## src/rtl/ps2_key_tracker_pkg.sv

```systemverilog
// Shared constants, FSM state type and frame check for the PS/2 key tracker.
package ps2_pkg;
  localparam logic [7:0] PS2_BREAK      = 8'hF0;
  localparam logic [7:0] PS2_EXT        = 8'hE0;
  localparam int         PS2_FRAME_BITS = 11;

  typedef enum logic [1:0] {IDLE, PRESSED, BREAK, BREAK_IDLE} key_state_e;

  // Frame bit 0 is start, 8:1 data (LSB first), 9 odd parity, 10 stop.
  function automatic logic frame_ok(input logic [10:0] f);
    return ~f[0] & f[10] & (^f[9:1]);
  endfunction
endpackage

```

## src/rtl/ps2_key_tracker_if.sv

```systemverilog
// Pin/display bundle between the keyboard pins, the tracker and the decoder.
interface ps2_key_tracker_if;
  logic       ps2_clk;
  logic       ps2_data;
  logic [7:0] scancode;
  logic [7:0] key_count;
  logic       seg_en;
  logic       frame_err;
  logic       overflow;

  modport master (output ps2_clk, ps2_data,
                  input  scancode, key_count, seg_en, frame_err, overflow);
  modport slave  (input  ps2_clk, ps2_data,
                  output scancode, key_count, seg_en, frame_err, overflow);
endinterface

```

## src/rtl/ps2_key_tracker_rx.sv

```systemverilog
// PS/2 frame receiver: synchronisers, falling-edge sampling, frame check and
// partial-frame timeout. byte_valid_o is combinational in the edge cycle so
// the FIFO write lands at the end of that same cycle.
module ps2_rx
  import ps2_pkg::*;
#(
  parameter int TIMEOUT = 50000
) (
  input  logic       clk,
  input  logic       rst_n,
  input  logic       ps2_clk_i,
  input  logic       ps2_data_i,
  output logic       byte_valid_o,
  output logic [7:0] byte_data_o,
  output logic       frame_err_o
);
  localparam int TW = $clog2(TIMEOUT + 1);

  logic [2:0]    clk_sync_q;
  logic [1:0]    dat_sync_q;
  logic [3:0]    bit_cnt_q, bit_cnt_d;
  logic [9:0]    shift_q, shift_d;
  logic [TW-1:0] idle_q, idle_d;
  logic          frame_err_q, frame_err_d;
  logic          fall;
  logic [10:0]   frame;

  // Synchronisers reset low so a line already high after reset never looks
  // like a falling edge.
  always_ff @(posedge clk or negedge rst_n) begin
    if (!rst_n) begin
      clk_sync_q <= '0;
      dat_sync_q <= '0;
    end else begin
      clk_sync_q <= {clk_sync_q[1:0], ps2_clk_i};
      dat_sync_q <= {dat_sync_q[0], ps2_data_i};
    end
  end

  assign fall  = clk_sync_q[2] & ~clk_sync_q[1];
  assign frame = {dat_sync_q[1], shift_q};

  // Bit counting, shifting, end-of-frame check and idle timeout.
  always_comb begin
    bit_cnt_d    = bit_cnt_q;
    shift_d      = shift_q;
    idle_d       = idle_q;
    frame_err_d  = 1'b0;
    byte_valid_o = 1'b0;
    if (fall) begin
      idle_d = '0;
      if (bit_cnt_q == 4'(PS2_FRAME_BITS - 1)) begin
        bit_cnt_d    = '0;
        byte_valid_o = frame_ok(frame);
        frame_err_d  = ~frame_ok(frame);
      end else begin
        bit_cnt_d = bit_cnt_q + 4'd1;
        shift_d   = {dat_sync_q[1], shift_q[9:1]};
      end
    end else if (bit_cnt_q != '0) begin
      if (idle_q == TW'(TIMEOUT - 1)) begin
        bit_cnt_d = '0;
        idle_d    = '0;
      end else begin
        idle_d = idle_q + TW'(1);
      end
    end
  end

  // Receiver state registers.
  always_ff @(posedge clk or negedge rst_n) begin
    if (!rst_n) begin
      bit_cnt_q   <= '0;
      shift_q     <= '0;
      idle_q      <= '0;
      frame_err_q <= 1'b0;
    end else begin
      bit_cnt_q   <= bit_cnt_d;
      shift_q     <= shift_d;
      idle_q      <= idle_d;
      frame_err_q <= frame_err_d;
    end
  end

  assign byte_data_o = frame[8:1];
  assign frame_err_o = frame_err_q;
endmodule

```

## src/rtl/ps2_key_tracker.sv

```systemverilog
// PS/2 keyboard front end: receiver, byte FIFO and make/break tracking FSM
// feeding the seven-segment decoder.
module ps2_key_tracker
  import ps2_pkg::*;
#(
  parameter int FIFO_DEPTH = 8,
  parameter int TIMEOUT    = 50000
) (
  input logic               clk,
  input logic               rst_n,
  ps2_key_tracker_if.slave  bus
);
  localparam int           AW      = $clog2(FIFO_DEPTH);
  localparam logic [AW:0]  PTR_ONE = (AW + 1)'(1);
  localparam logic [AW:0]  PTR_MSB = {1'b1, {AW{1'b0}}};

  logic       byte_valid;
  logic [7:0] byte_data;
  logic       frame_err;

  ps2_rx #(.TIMEOUT(TIMEOUT)) u_rx (
    .clk          (clk),
    .rst_n        (rst_n),
    .ps2_clk_i    (bus.ps2_clk),
    .ps2_data_i   (bus.ps2_data),
    .byte_valid_o (byte_valid),
    .byte_data_o  (byte_data),
    .frame_err_o  (frame_err)
  );

  logic [7:0] mem_q [FIFO_DEPTH];
  logic [AW:0] wr_q, rd_q;
  logic        full, empty, pop, push;
  logic [7:0]  rd_byte;

  assign full    = (wr_q ^ rd_q) == PTR_MSB;
  assign empty   = wr_q == rd_q;
  assign pop     = ~empty;
  // A full FIFO still accepts a byte when the head leaves in the same cycle.
  assign push    = byte_valid & (~full | pop);
  assign rd_byte = mem_q[rd_q[AW-1:0]];

  // FIFO storage needs no reset; emptiness is carried by the pointers.
  always_ff @(posedge clk) begin
    if (push) mem_q[wr_q[AW-1:0]] <= byte_data;
  end

  logic ovf_q;

  // FIFO pointers and the sticky drop flag.
  always_ff @(posedge clk or negedge rst_n) begin
    if (!rst_n) begin
      wr_q  <= '0;
      rd_q  <= '0;
      ovf_q <= 1'b0;
    end else begin
      if (push) wr_q <= wr_q + PTR_ONE;
      if (pop)  rd_q <= rd_q + PTR_ONE;
      if (byte_valid & ~push) ovf_q <= 1'b1;
    end
  end

  key_state_e state_q;
  logic [7:0] cur_q, scancode_q, count_q;
  logic       seg_en_q;

  // Key FSM: consumes one byte per cycle, extended prefix is transparent.
  always_ff @(posedge clk or negedge rst_n) begin
    if (!rst_n) begin
      state_q    <= IDLE;
      cur_q      <= '0;
      scancode_q <= '0;
      count_q    <= '0;
      seg_en_q   <= 1'b0;
    end else if (pop && rd_byte != PS2_EXT) begin
      case (state_q)
        IDLE: begin
          if (rd_byte == PS2_BREAK) begin
            state_q <= BREAK_IDLE;
          end else begin
            scancode_q <= rd_byte;
            cur_q      <= rd_byte;
            count_q    <= count_q + 8'd1;
            seg_en_q   <= 1'b1;
            state_q    <= PRESSED;
          end
        end
        PRESSED: begin
          if (rd_byte == PS2_BREAK) begin
            state_q <= BREAK;
          end else if (rd_byte != cur_q) begin
            scancode_q <= rd_byte;
            cur_q      <= rd_byte;
            count_q    <= count_q + 8'd1;
          end
        end
        BREAK: begin
          if (rd_byte == cur_q) begin
            seg_en_q <= 1'b0;
            state_q  <= IDLE;
          end else begin
            state_q <= PRESSED;
          end
        end
        BREAK_IDLE: state_q <= IDLE;
        default:    state_q <= IDLE;
      endcase
    end
  end

  assign bus.scancode  = scancode_q;
  assign bus.key_count = count_q;
  assign bus.seg_en    = seg_en_q;
  assign bus.frame_err = frame_err;
  assign bus.overflow  = ovf_q;
endmodule
```

## src/flat_wrapper.sv

```systemverilog
// flat-port wrapper written by rule: the top's interface ports become plain ports
module ps2_key_tracker_flat import ps2_pkg::*;
#(
  parameter int FIFO_DEPTH = 8,
  parameter int TIMEOUT    = 50000
)
  (clk, rst_n, bus_ps2_clk, bus_ps2_data, bus_scancode, bus_key_count, bus_seg_en, bus_frame_err, bus_overflow);
  ps2_key_tracker_if bus_i ();
  input logic clk;
  input logic rst_n;
  input wire logic [$bits(bus_i.ps2_clk)-1:0] bus_ps2_clk;
  input wire logic [$bits(bus_i.ps2_data)-1:0] bus_ps2_data;
  output wire logic [$bits(bus_i.scancode)-1:0] bus_scancode;
  output wire logic [$bits(bus_i.key_count)-1:0] bus_key_count;
  output wire logic [$bits(bus_i.seg_en)-1:0] bus_seg_en;
  output wire logic [$bits(bus_i.frame_err)-1:0] bus_frame_err;
  output wire logic [$bits(bus_i.overflow)-1:0] bus_overflow;
  assign bus_i.ps2_clk = bus_ps2_clk;
  assign bus_i.ps2_data = bus_ps2_data;
  assign bus_scancode = bus_i.scancode;
  assign bus_key_count = bus_i.key_count;
  assign bus_seg_en = bus_i.seg_en;
  assign bus_frame_err = bus_i.frame_err;
  assign bus_overflow = bus_i.overflow;
  ps2_key_tracker #(.FIFO_DEPTH(FIFO_DEPTH), .TIMEOUT(TIMEOUT)) u_core (.clk(clk), .rst_n(rst_n), .bus(bus_i));
endmodule
```

## config.mk

```make
export PLATFORM = ihp-sg13g2
export DESIGN_NAME = ps2_key_tracker_flat
export DESIGN_NICKNAME = d
export VERILOG_FILES = /design/src/rtl/ps2_key_tracker_pkg.sv /design/src/rtl/ps2_key_tracker_if.sv /design/src/rtl/ps2_key_tracker_rx.sv /design/src/rtl/ps2_key_tracker.sv /design/src/flat_wrapper.sv
export SDC_FILE = /design/constraint.sdc
export NUM_CORES = 1
export LEC_CHECK = 0
export ABC_AREA = 1
export BUFFER_PORTS_ARGS = -buffer_cell sg13g2_buf_2
export CAP_MARGIN = 25
export CORE_ASPECT_RATIO = 2
export CORE_MARGIN = 20
export CORE_UTILIZATION = 55
export CTS_CLUSTER_SIZE = 8
export DETAILED_ROUTE_END_ITERATION = 10
export PLACE_DENSITY = 0.8
export SYNTH_ARGS = -nofsm -noshare
export SYNTH_HDL_FRONTEND = slang
export SYNTH_SLANG_ARGS = --single-unit
```

## constraint.sdc

```tcl
create_clock -name clk -period 1.8 [get_ports clk]
set_input_delay 0.09 -clock clk [delete_from_list [all_inputs] [get_ports clk]]
set_output_delay 0.09 -clock clk [all_outputs]
set_load 0.01 [all_outputs]
```

==> results.md, run 1 <==
- ANT cells: 0
- First-pass GRT wire length: 35060 um
- Endpoints failing setup: 0
- Metal4 WL: 2241 um
- CTS Root Cell: buf_8
- Largest net degree at the start of global routing: 17
- Multi-input combinational cell area: 0.004803 mm^2
- Mapped Area: ~0.012 mm^2
- Gpl congestion: between 0.4 and 0.5
- Reg area: a little over 0.006 mm^2
- Max IR drop VDD: 8272 uV
- Vias in the first global route: a little over 5000
- Num ports: 23
- DRT Pass-1 Iters: 5
- Most frequent cells in the layout: 218 x nand2_1, 127 x dfrbpq_1, 71 x nand3_1
- Slew @ Worst Pin: between 200 and 300 ps
- CP endpoint kind: flop
- DR iter-0 viols: about 460
- Max Cap Violations: 0
- Final Power: between 0.01 and 0.015 W
- CTS tree: done
- Fillers: 1020
- Post-route cell area: approximately 0.014 mm^2
- H-tree Lvls: 5
- Initial antenna violation count: 0
- GRT Overall Usage: 9.001%
- Leak: 512.6 nW
- Total core area: 0.02107 mm^2
- Dpl hpwl: 17140 um
- WL/cell: 23.57 um
- Top cell type's share of synthesized area: 52.53%
- Final antenna-violating net count: 0
- Via-to-Cell Ratio: 6.049
- Synth area leader: dfrbpq_1
- Area after DPL: 0.01266 mm^2
- Crit path DAT: 1930 ps
- Pre-CTS setup slack: 93.46 ps
- Metal3 WL: between 7000 and 8000 um
- Total detailed-routing wirelength: 22890 um
- Grt total ovfl: 0
- Worst setup SP type: flop
- Initial Util: 56.23%
- Tap Count: 0
- Via count: 5874
- Largest cells by area after synthesis: dfrbpq_1 53%, nand2_1 13%, nand3_1 5.4%
- Hold_ws: between 150 and 200 ps
- # port buffers: 21
- Final Slew Violations: 0
- Clock Skews: a little over 8 ps
- Avg Cell Area, Syn: 15.01 um^2
- Max_slew headroom: 88.30%
- Pins over their fanout limit: 1
- PnR worst setup slack: 126.3 ps
- Syn Inst Count: 789
- Worst path required time: 2050 ps
- Clock period minus worst slack: 1674 ps
- Most common cell after layout, fill and taps aside: nand2_1
- Site Rows: 54
- PD cells: 748.2 mW/mm^2
- Final Hold Viols: 0
- Post-synthesis sequential area ratio: 52.53%
- Clock transition at path regs: around 20 ps
- Skew-Pair Late Insertion Delay: between 300 and 400 ps
- Max FO, Critical Path: 7
- Synth cell types: 29
- Maximum buffer depth of the clock tree: 3
- CTS Sinks: 127
- Outcome: finished, violations left
- Yosys reg bits: 127
- Fmax: 597.5 MHz
- Period utilisation layout: 92.98%
- Area grow syn2layout: 20.83%
- Die Y: 247.5 um
- Nets: 976
- Total Die Area: 0.03559 mm^2
- Metal2 wire length: roughly 14000 um
- Fraction of layout instances using a drive strength above 1: 13.29%
- Total CTS buffers: 49
- WS Path Type: reg -> reg
- Die Wd: about 140 um
- Drc violations: 0
- Yosys warns: 1
- Hold WC Path Type: in -> reg
- Failing checks: fanout limit
==> per-layer routing <==
layer	GRT usage, %	vias to the layer above	share of wire, %
Metal4	0.3426	0	9.8
Metal1	-	2923	-
Metal3	9.631	302	31
Metal5	0	-	0
Metal2	27.88	2649	59
==> metrics by stage <==
stage	setup TNS [ps]	std cells	utilization, %
after floorplan	0	852	-
after global placement	0	908	60.09
after detailed placement	0	908	60.09
after CTS	0	961	67.48
after global routing	-155.2	971	67.94
final	0	971	67.94
==> cell type report <==
type                       count  share of cell area [%]
clock buffer                  49                   10.51
clock inverter                 1                 0.03803
sequential                   127                   43.47
multi-input combinational    553                   33.56
inverter                      74                   3.005
tie                           65                   3.296
timing repair buffer         102                   6.123
==> cells in the mapped netlist <==
library cell,count
nand2_1,218
dfrbpq_1,127
nand3_1,71
inv_1,69
o21ai_1,65
nor2_1,46
nand2_2,30
xnor2_1,21
nor2b_1,20
nand2b_1,19
nor3_1,19
a21oi_1,18
buf_1,16
buf_2,8
buf_8,7
nand4_1,7
xor2_1,7
nor4_1,4
nor3_2,3
buf_4,2
inv_2,2
inv_4,2
nor2_2,2
a22oi_1,1
and2_1,1
and3_1,1
inv_8,1
tiehi,1
tielo,1
==> cells by family after synthesis <==
logic type             after synthesis  synth area share (%)
XOR/XNOR                            28                 3.431
other                                2                0.1225
AO/OA/AOI/OAI                       84                 6.449
AND/OR/NAND/NOR                    441                 30.61
flip-flops                         127                 52.53
buffers and inverters              107                 6.863
==> critical path, stage by stage, from the launching register on <==
cell and delay, ps:
dfrbpq_1 210, buf_1 170, nand2_1 90, nor2_1 140, nand2_1 120, nand2_2 80
nand2b_1 70, nand2_1 60, nand2_1 60, nor2_1 90, nand3_1 150, buf_2 140
buf_1 80, nand3_1 60, nand2_2 50
==> report_power, final <==
group	total, W	internal [W]	switching [W]
Sequential	0.00462	0.00438	0.000242
Clock	0.00368	0.00263	0.00105
Combinational	0.00240	0.000909	0.00149
==> worst paths after layout <==
check                      depth (start not counted)                                   end  slack, ps                           startpoint
min in group asynchronous                          2  u_core.u_rx.bit_cnt_q[3]$_DFFE_PN0P_        340                                rst_n
setup reg to reg                                  14           u_core.cur_q[3]$_DFFE_PN0P_        130           u_core.rd_q[2]$_DFFE_PN0N_
hold / removal                                     2   u_core.u_rx.clk_sync_q[0]$_DFF_PN0_        190                          bus_ps2_clk
hold reg to reg                                    0   u_core.u_rx.dat_sync_q[1]$_DFF_PN0_        190  u_core.u_rx.dat_sync_q[0]$_DFF_PN0_
setup / recovery                                  14           u_core.cur_q[3]$_DFFE_PN0P_        130           u_core.rd_q[2]$_DFFE_PN0N_
max in group asynchronous                          4         u_core.bus.seg_en$_DFFE_PN0P_        880                                rst_n
==> sequential cells by signal, indices dropped and copies added (netlist names) <==
name	flops
u_core.u_rx.idle_q	16
u_core.rd_q	4
u_core.state_q	2
u_core.u_rx.frame_err_o	1
u_core.cur_q	8
u_core.bus.key_count	8
u_core.wr_q	4
u_core.mem_q	64
u_core.bus.seg_en	1
u_core.u_rx.clk_sync_q	3
u_core.u_rx.shift_q	10
u_core.u_rx.dat_sync_q	2
u_core.u_rx.bit_cnt_q	4
==> timing repair <==
| item | CTS | global route |
|---|---|---|
| endpoints found under the setup margin | 0 | 17 |
| gates resized for setup | 0 | 8 |
| hold buffers | 3 | 0 |
| endpoints found under the hold margin | 6 | 0 |
| setup buffers | 0 | 10 |
Power figures use the tool's default switching activity.
==> inputs of run 2 (changes only) <==
ABC_AREA = unset   (was 1)
==> results.md, run 2 <==
- Crit path DAT: 1960 ps
- CTS tree: done
- Syn Inst Count: 489
- Grt total ovfl: 0
- Num ports: 23
- Post-route cell area: approximately 0.013 mm^2
- CTS Root Cell: buf_8
- Worst path required time: 2040 ps
- Most common cell after layout, fill and taps aside: dfrbpq_1
- Gpl congestion: 0.4784
- WS Path Type: reg -> reg
- Area after DPL: 0.01182 mm^2
- Fillers: 842
- Pre-CTS setup slack: 46.70 ps
- PnR worst setup slack: between 70 and 80 ps
- Final Power: 0.01022 W
- Pins over their fanout limit: 1
- Final Slew Violations: 0
- Most frequent cells in the layout: 126 x dfrbpq_1, 100 x mux2_1, 64 x tiehi
- CP endpoint kind: flop
- DR iter-0 viols: 234
- Avg Cell Area, Syn: 22.97 um^2
- ANT cells: 0
- Max FFs per register: 64
- Clock Skews: approximately 7.4 ps
- DRT Pass-1 Iters: 4
- Site Rows: 52
- Period utilisation layout: 95.58%
- GRT Overall Usage: 7.758%
- Initial antenna violation count: 0
- Largest net degree at the start of global routing: 17
- Dpl hpwl: 13400 um
- Final Hold Viols: 0
- Area grow syn2layout: 19.79%
- Fmax: 581.2 MHz
- Commonest cells in the netlist: 127 x dfrbpq_1, 100 x mux2_1, 33 x xnor2_1, 25 x buf_1, 23 x nand2_1
- Total Die Area: between 0.03 and 0.04 mm^2
- Skew-Pair Late Insertion Delay: 370 ps
- H-tree Lvls: 5
- RSZ-0062 raised after global routing: yes
- Die Y: about 240 um
- Hold WC Path Type: reg -> reg
- Synth area leader: dfrbpq_1
- Maximum buffer depth of the clock tree: 3
- Total detailed-routing wirelength: roughly 19000 um
- Leak: approximately 510 nW
- Drc violations: 0
- First-pass GRT wire length: 28970 um
- Nets: 648
- Outcome: finished, violations left
- Top cell type's share of synthesized area: 55.39%
- Max Cap Violations: 0
- Max IR drop VDD: 6409 uV
- Total core area: about 0.020 mm^2
- Tap Count: 0
- Clock period minus worst slack: approximately 1700 ps
- Vias in the first global route: 4121
- Initial Util: 56.69%
- Slew @ Worst Pin: 419.8 ps
- Multi-input combinational cell area: 0.004424 mm^2
- Die Wd: ~140 um
- Fraction of layout instances using a drive strength above 1: 16.17%
- Max FO, Critical Path: 8
- Endpoints failing setup: 0
- Max_slew headroom: 83.26%
- Post-Place Cells: around 600
- Yosys reg bits: 127
- Hold_ws: between 150 and 200 ps
- CTS Sinks: 127
- Final antenna-violating net count: 0
- Via count: 4133
- # port buffers: 21
- Worst setup SP type: flop
- Clock transition at path regs: 20 ps
- Synth Flop Type: dfrbpq_1
- Via-to-Cell Ratio: between 6 and 7
- Post-synthesis sequential area ratio: 55.39%
- Total CTS buffers: 49
- WL/cell: 29.07 um
- Mapped Area: 0.01123 mm^2
- Yosys warns: 1
- PD cells: 759.9 mW/mm^2
- Most frequent cell after synthesis: dfrbpq_1
- Synth cell types: 38
- Failing checks: fanout limit
- Reg area: 0.006223 mm^2
- Post-Layout Cell Count: between 600 and 700
- Largest cells by area after synthesis: dfrbpq_1 55%, mux2_1 16%, xnor2_1 4.3%
## run 2: cell count changes after synthesis, moves of 12 or more
cell      change
nand2_1     -195
xnor2_1      +12
nor2b_1      -12
nand3_1      -58
nand2b_1     -13
mux4_1       +12
mux2_1      +100
nor2_1       -24
inv_1        -62
o21ai_1      -48
a21oi_1      -12
nand2_2      -29
## run 2: worst paths after layout
check | cells past startpoint | endpoint | slack (ps) | from
max in group asynchronous | 4 | u_core.bus.key_count[3]$_DFFE_PN0P_ | 940 | rst_n
min reg2reg | 0 | u_core.u_rx.dat_sync_q[1]$_DFF_PN0_ | 190 | u_core.u_rx.dat_sync_q[0]$_DFF_PN0_
min in group asynchronous | 2 | u_core.u_rx.idle_q[6]$_DFFE_PN0P_ | 340 | rst_n
min | 0 | u_core.u_rx.dat_sync_q[1]$_DFF_PN0_ | 190 | u_core.u_rx.dat_sync_q[0]$_DFF_PN0_
max reg2reg | 11 | u_core.bus.key_count[4]$_DFFE_PN0P_ | 80 | u_core.rd_q[0]$_DFFE_PN0N_
max | 11 | u_core.bus.key_count[4]$_DFFE_PN0P_ | 80 | u_core.rd_q[0]$_DFFE_PN0N_
## run 2: cell type report
type,instances,area share [%]
Timing Repair Buffer,81,5.731
Clock buffer,49,11.18
Multi-Input combinational cell,311,32.87
Sequential cell,127,46.25
Tie cell,65,3.506
Clock inverter,1,0.04045
Inverter,9,0.4180
## run 2: worst max-delay path: stages (launching register included)
cell and delay, ps:
dfrbpq_2 220, buf_8 110, buf_4 120, mux4_1 240, mux2_2 160, nand2b_1 60
nor4_2 40, nand2b_2 140, a21oi_2 100, buf_4 140, nand4_1 140, xnor2_1 120
## run 2: metal layers
| metal | wire length (um) | global-route usage, % |
|---|---|---|
| Metal3 | 6237 | 9.008 |
| Metal4 | 936 | 0.1501 |
| Metal2 | 11520 | 23.72 |
| Metal5 | 0 | 0 |
## run 2: per-stage QoR
stage / TNS, ps / utilization (%)
6_report: 0 / 67.91
5_1_grt: -106.7 / 67.91
4_1_cts: 0 / 67.51
3_5_place_dp: 0 / 59.64
3_3_place_gp: 0 / 59.64
2_1_floorplan: 0 / -
## run 2: timing repair
item / 4_1_cts / 5_1_grt
setup buffers: 0 / 5
gates resized for setup: 0 / 9
endpoints found under the hold margin: 7 / 0
hold buffers: 3 / 0
endpoints found under the setup margin: 0 / 38
## run 2: cells by family after synthesis
kind of cell / Yosys count / synth area share (%)
compound gates: 32 / 2.809
xor+xnor: 45 / 5.815
buf+inv: 49 / 5.153
flops: 127 / 55.39
mux: 115 / 20.76
other cells: 2 / 0.1292
simple gates: 119 / 9.950
## run 2: power by group
part           internal (W)  total [W]  switching, W
combinational       0.00112    0.00207      0.000952
clock               0.00263    0.00365       0.00102
sequential          0.00428    0.00450      0.000228
==> inputs of run 3 (changes only) <==
CAP_MARGIN = 20   (was 25)
SYNTH_HIERARCHICAL = 1   (was unset)
==> results.md, run 3 <==
- Top cell type's share of synthesized area: 57.26%
- Num ports: 23
- H-tree Lvls: 5
- ANT cells: 0
- Maximum buffer depth of the clock tree: 3
- Area grow syn2layout: 23.11%
- Total core area: 0.01906 mm^2
- Avg Cell Area, Syn: 23.88 um^2
- Fraction of layout instances using a drive strength above 1: 17.15%
- Fmax: 558.8 MHz
- Synth cell types: 36
- Gpl congestion: 0.4862
- Slew @ Worst Pin: around 350 ps
- Vias in the first global route: 4042
- DRT Pass-1 Iters: 4
- Setup tns final: 0 ps
- Via-to-Cell Ratio: 6.489
- Die Y: between 200 and 250 um
- Max FO, Critical Path: 7
- Most common cell after layout, fill and taps aside: dfrbpq_1
- Via count: just over 4000
- PnR worst setup slack: between 10 and 15 ps
- Simple-gate portion of the synthesized area: 9.851%
- CTS Sinks: ~130
- Post-synthesis sequential area ratio: 57.26%
- Final antenna-violating net count: 0
- CTS Root Cell: buf_8
- Final Slew Violations: 0
- Site Rows: 51
- Die Wd: 139.4 um
- Yosys reg bits: between 100 and 150
- Total CTS buffers: 49
- Final Hold Viols: 0
- PD cells: between 700 and 800 mW/mm^2
- Initial antenna violation count: 0
- # port buffers: 21
- Max FFs per register: 64
- Skew-Pair Late Insertion Delay: 360 ps
- Clock Skews: 8.404 ps
- Worst setup SP type: flop
- Drc violations: 0
- CP endpoint kind: flop
- Leak: 468.0 nW
- Grt total ovfl: 0
- XOR/XNOR Fraction of Synth Area: 6.545%
- Worst path required time: 2020 ps
- Mapped Area: 0.01087 mm^2
- Clock transition at path regs: 30 ps
- WS Path Type: reg -> reg
- Synth area leader: dfrbpq_1
- Combinational family with the most area after synthesis: multiplexers
- Dpl hpwl: 12920 um
- Yosys warns: 5
- Compound-gate portion of the synthesized area: under 10%
- Max Cap Violations: 0
- Total detailed-routing wirelength: 18560 um
- DR iter-0 viols: 264
- Hold WC Path Type: in -> async
- Tap Count: 0
- Failing checks: fanout limit
- GRT Overall Usage: 7.914%
- WL/cell: 29.75 um
- Initial Util: 57.01%
- R2R Setup Slk: 10 ps
- Final core occ: 70.18%
- Period utilisation layout: 99.42%
- Max IR drop VDD: 14270 uV
- Pins over their fanout limit: 1
- Most frequent cells in the layout: 125 x dfrbpq_1, 94 x mux2_1, 64 x tiehi
- Most frequent cell after synthesis: dfrbpq_1
- Nets: 629
- Clock period minus worst slack: 1790 ps
- Largest net degree at the start of global routing: 17
- Endpoints failing setup: 0
- Pre-CTS setup slack: 30.24 ps
- Max_slew headroom: 86.20%
- Commonest cells in the netlist: 127 x dfrbpq_1, 95 x mux2_1, 30 x xnor2_1, 22 x nor2_1, 19 x xor2_1
- Outcome: finished, violations left
- CTS tree: done
- Mux cell area share after synthesis: 21.32%
- Syn Inst Count: 455
- Largest cells by area after synthesis: dfrbpq_1 57%, mux2_1 16%, mux4_1 4.9%
- Total Die Area: 0.03328 mm^2
- Synth Flop Type: dfrbpq_1
- First-pass GRT wire length: 29240 um
- Crit path DAT: 2010 ps
run 3: changes by cell type after synthesis, sizes merged, moves of 3 or more:
cell / before / now
nand2: 24 / 18
o21ai: 17 / 7
a22oi: 5 / 1
nand2b: 7 / 10
and2: 6 / 10
and4: 0 / 3
buf: 40 / 23
xnor2: 33 / 30
mux2: 103 / 98
xor2: 12 / 19
run 3: final timing paths:
path                                                     startpoint                             endpoint  depth (start not counted)
worst max-delay path                     u_core/rd_q[0]$_DFFE_PN0N_  u_core/bus.key_count[4]$_DFFE_PN0P_                         10
worst min-delay path                                          rst_n        u_core/state_q[0]$_DFFE_PN0P_                          2
worst max register to register           u_core/rd_q[0]$_DFFE_PN0N_  u_core/bus.key_count[4]$_DFFE_PN0P_                         10
worst min register to register  u_core/u_rx/dat_sync_q[0]$_DFF_PN0_  u_core/u_rx/dat_sync_q[1]$_DFF_PN0_                          0
max in group asynchronous                                     rst_n   u_core/u_rx/shift_q[5]$_DFFE_PN0P_                          3
min in group clk                                       bus_ps2_data  u_core/u_rx/dat_sync_q[0]$_DFF_PN0_                          2
run 3: layout make-up:
cell class	count	area, um^2
clock buffers	49	1504
multi-input cells	293	4318
repair buffers	79	798.3
clock inverters	1	5.443
flip-flops and latches	127	6225
inverters	10	54.43
fillers	769	5685
tie cells	65	471.7
run 3: cells by family (layout without fill, tap and decap cells):
logic type | after synthesis | in the layout
AOI/OAI and AO/OA | 18 | 18
xor gates and xnor gates | 49 | 49
buffers and inverters | 33 | 139
DFF | 127 | 127
muxes | 112 | 112
other | 2 | 65
and+or+nand+nor | 114 | 114
run 3: stage by stage:
stage	hold slack [ps]	total power, W	std cells	cell area (um^2)
after floorplan	122.2	0.005475	518	11320
after global placement	181.5	0.005676	567	11730
after detailed placement	181.9	0.005718	567	11730
after CTS	115.1	0.009407	619	13290
after global routing	114.9	0.009688	624	13380
final	126.4	0.009404	624	13380
run 3: worst max-delay path: stages, from the launching register on:
cell      delay (ps)
dfrbpq_2         200
buf_8             90
buf_4            130
mux2_1           190
mux4_1           240
xnor2_1          100
nand2_1          120
nor4_2           230
buf_4            190
nor4_2            60
xor2_1           110
run 3: report_power, final:
part           internal, W  switching [W]
registers          0.00417       0.000179
clock network      0.00263        0.00104
logic             0.000789       0.000597
run 3: repair_timing:
item | in CTS | in global routing
endpoints found under the setup margin | 2 | 35
setup buffers | 0 | 5
endpoints found under the hold margin | 2 | 0
hold buffers | 2 | 0
pin swaps | 0 | 6
resized for setup | 2 | 14
run 3: metal layers:
layer	vias to the layer above	routed length, um	GRT usage (%)
Metal1	2000	-	-
Metal2	1922	11080	23.88
Metal3	127	6563	9.335
Metal4	0	919	0.2479
Metal5	-	0	0
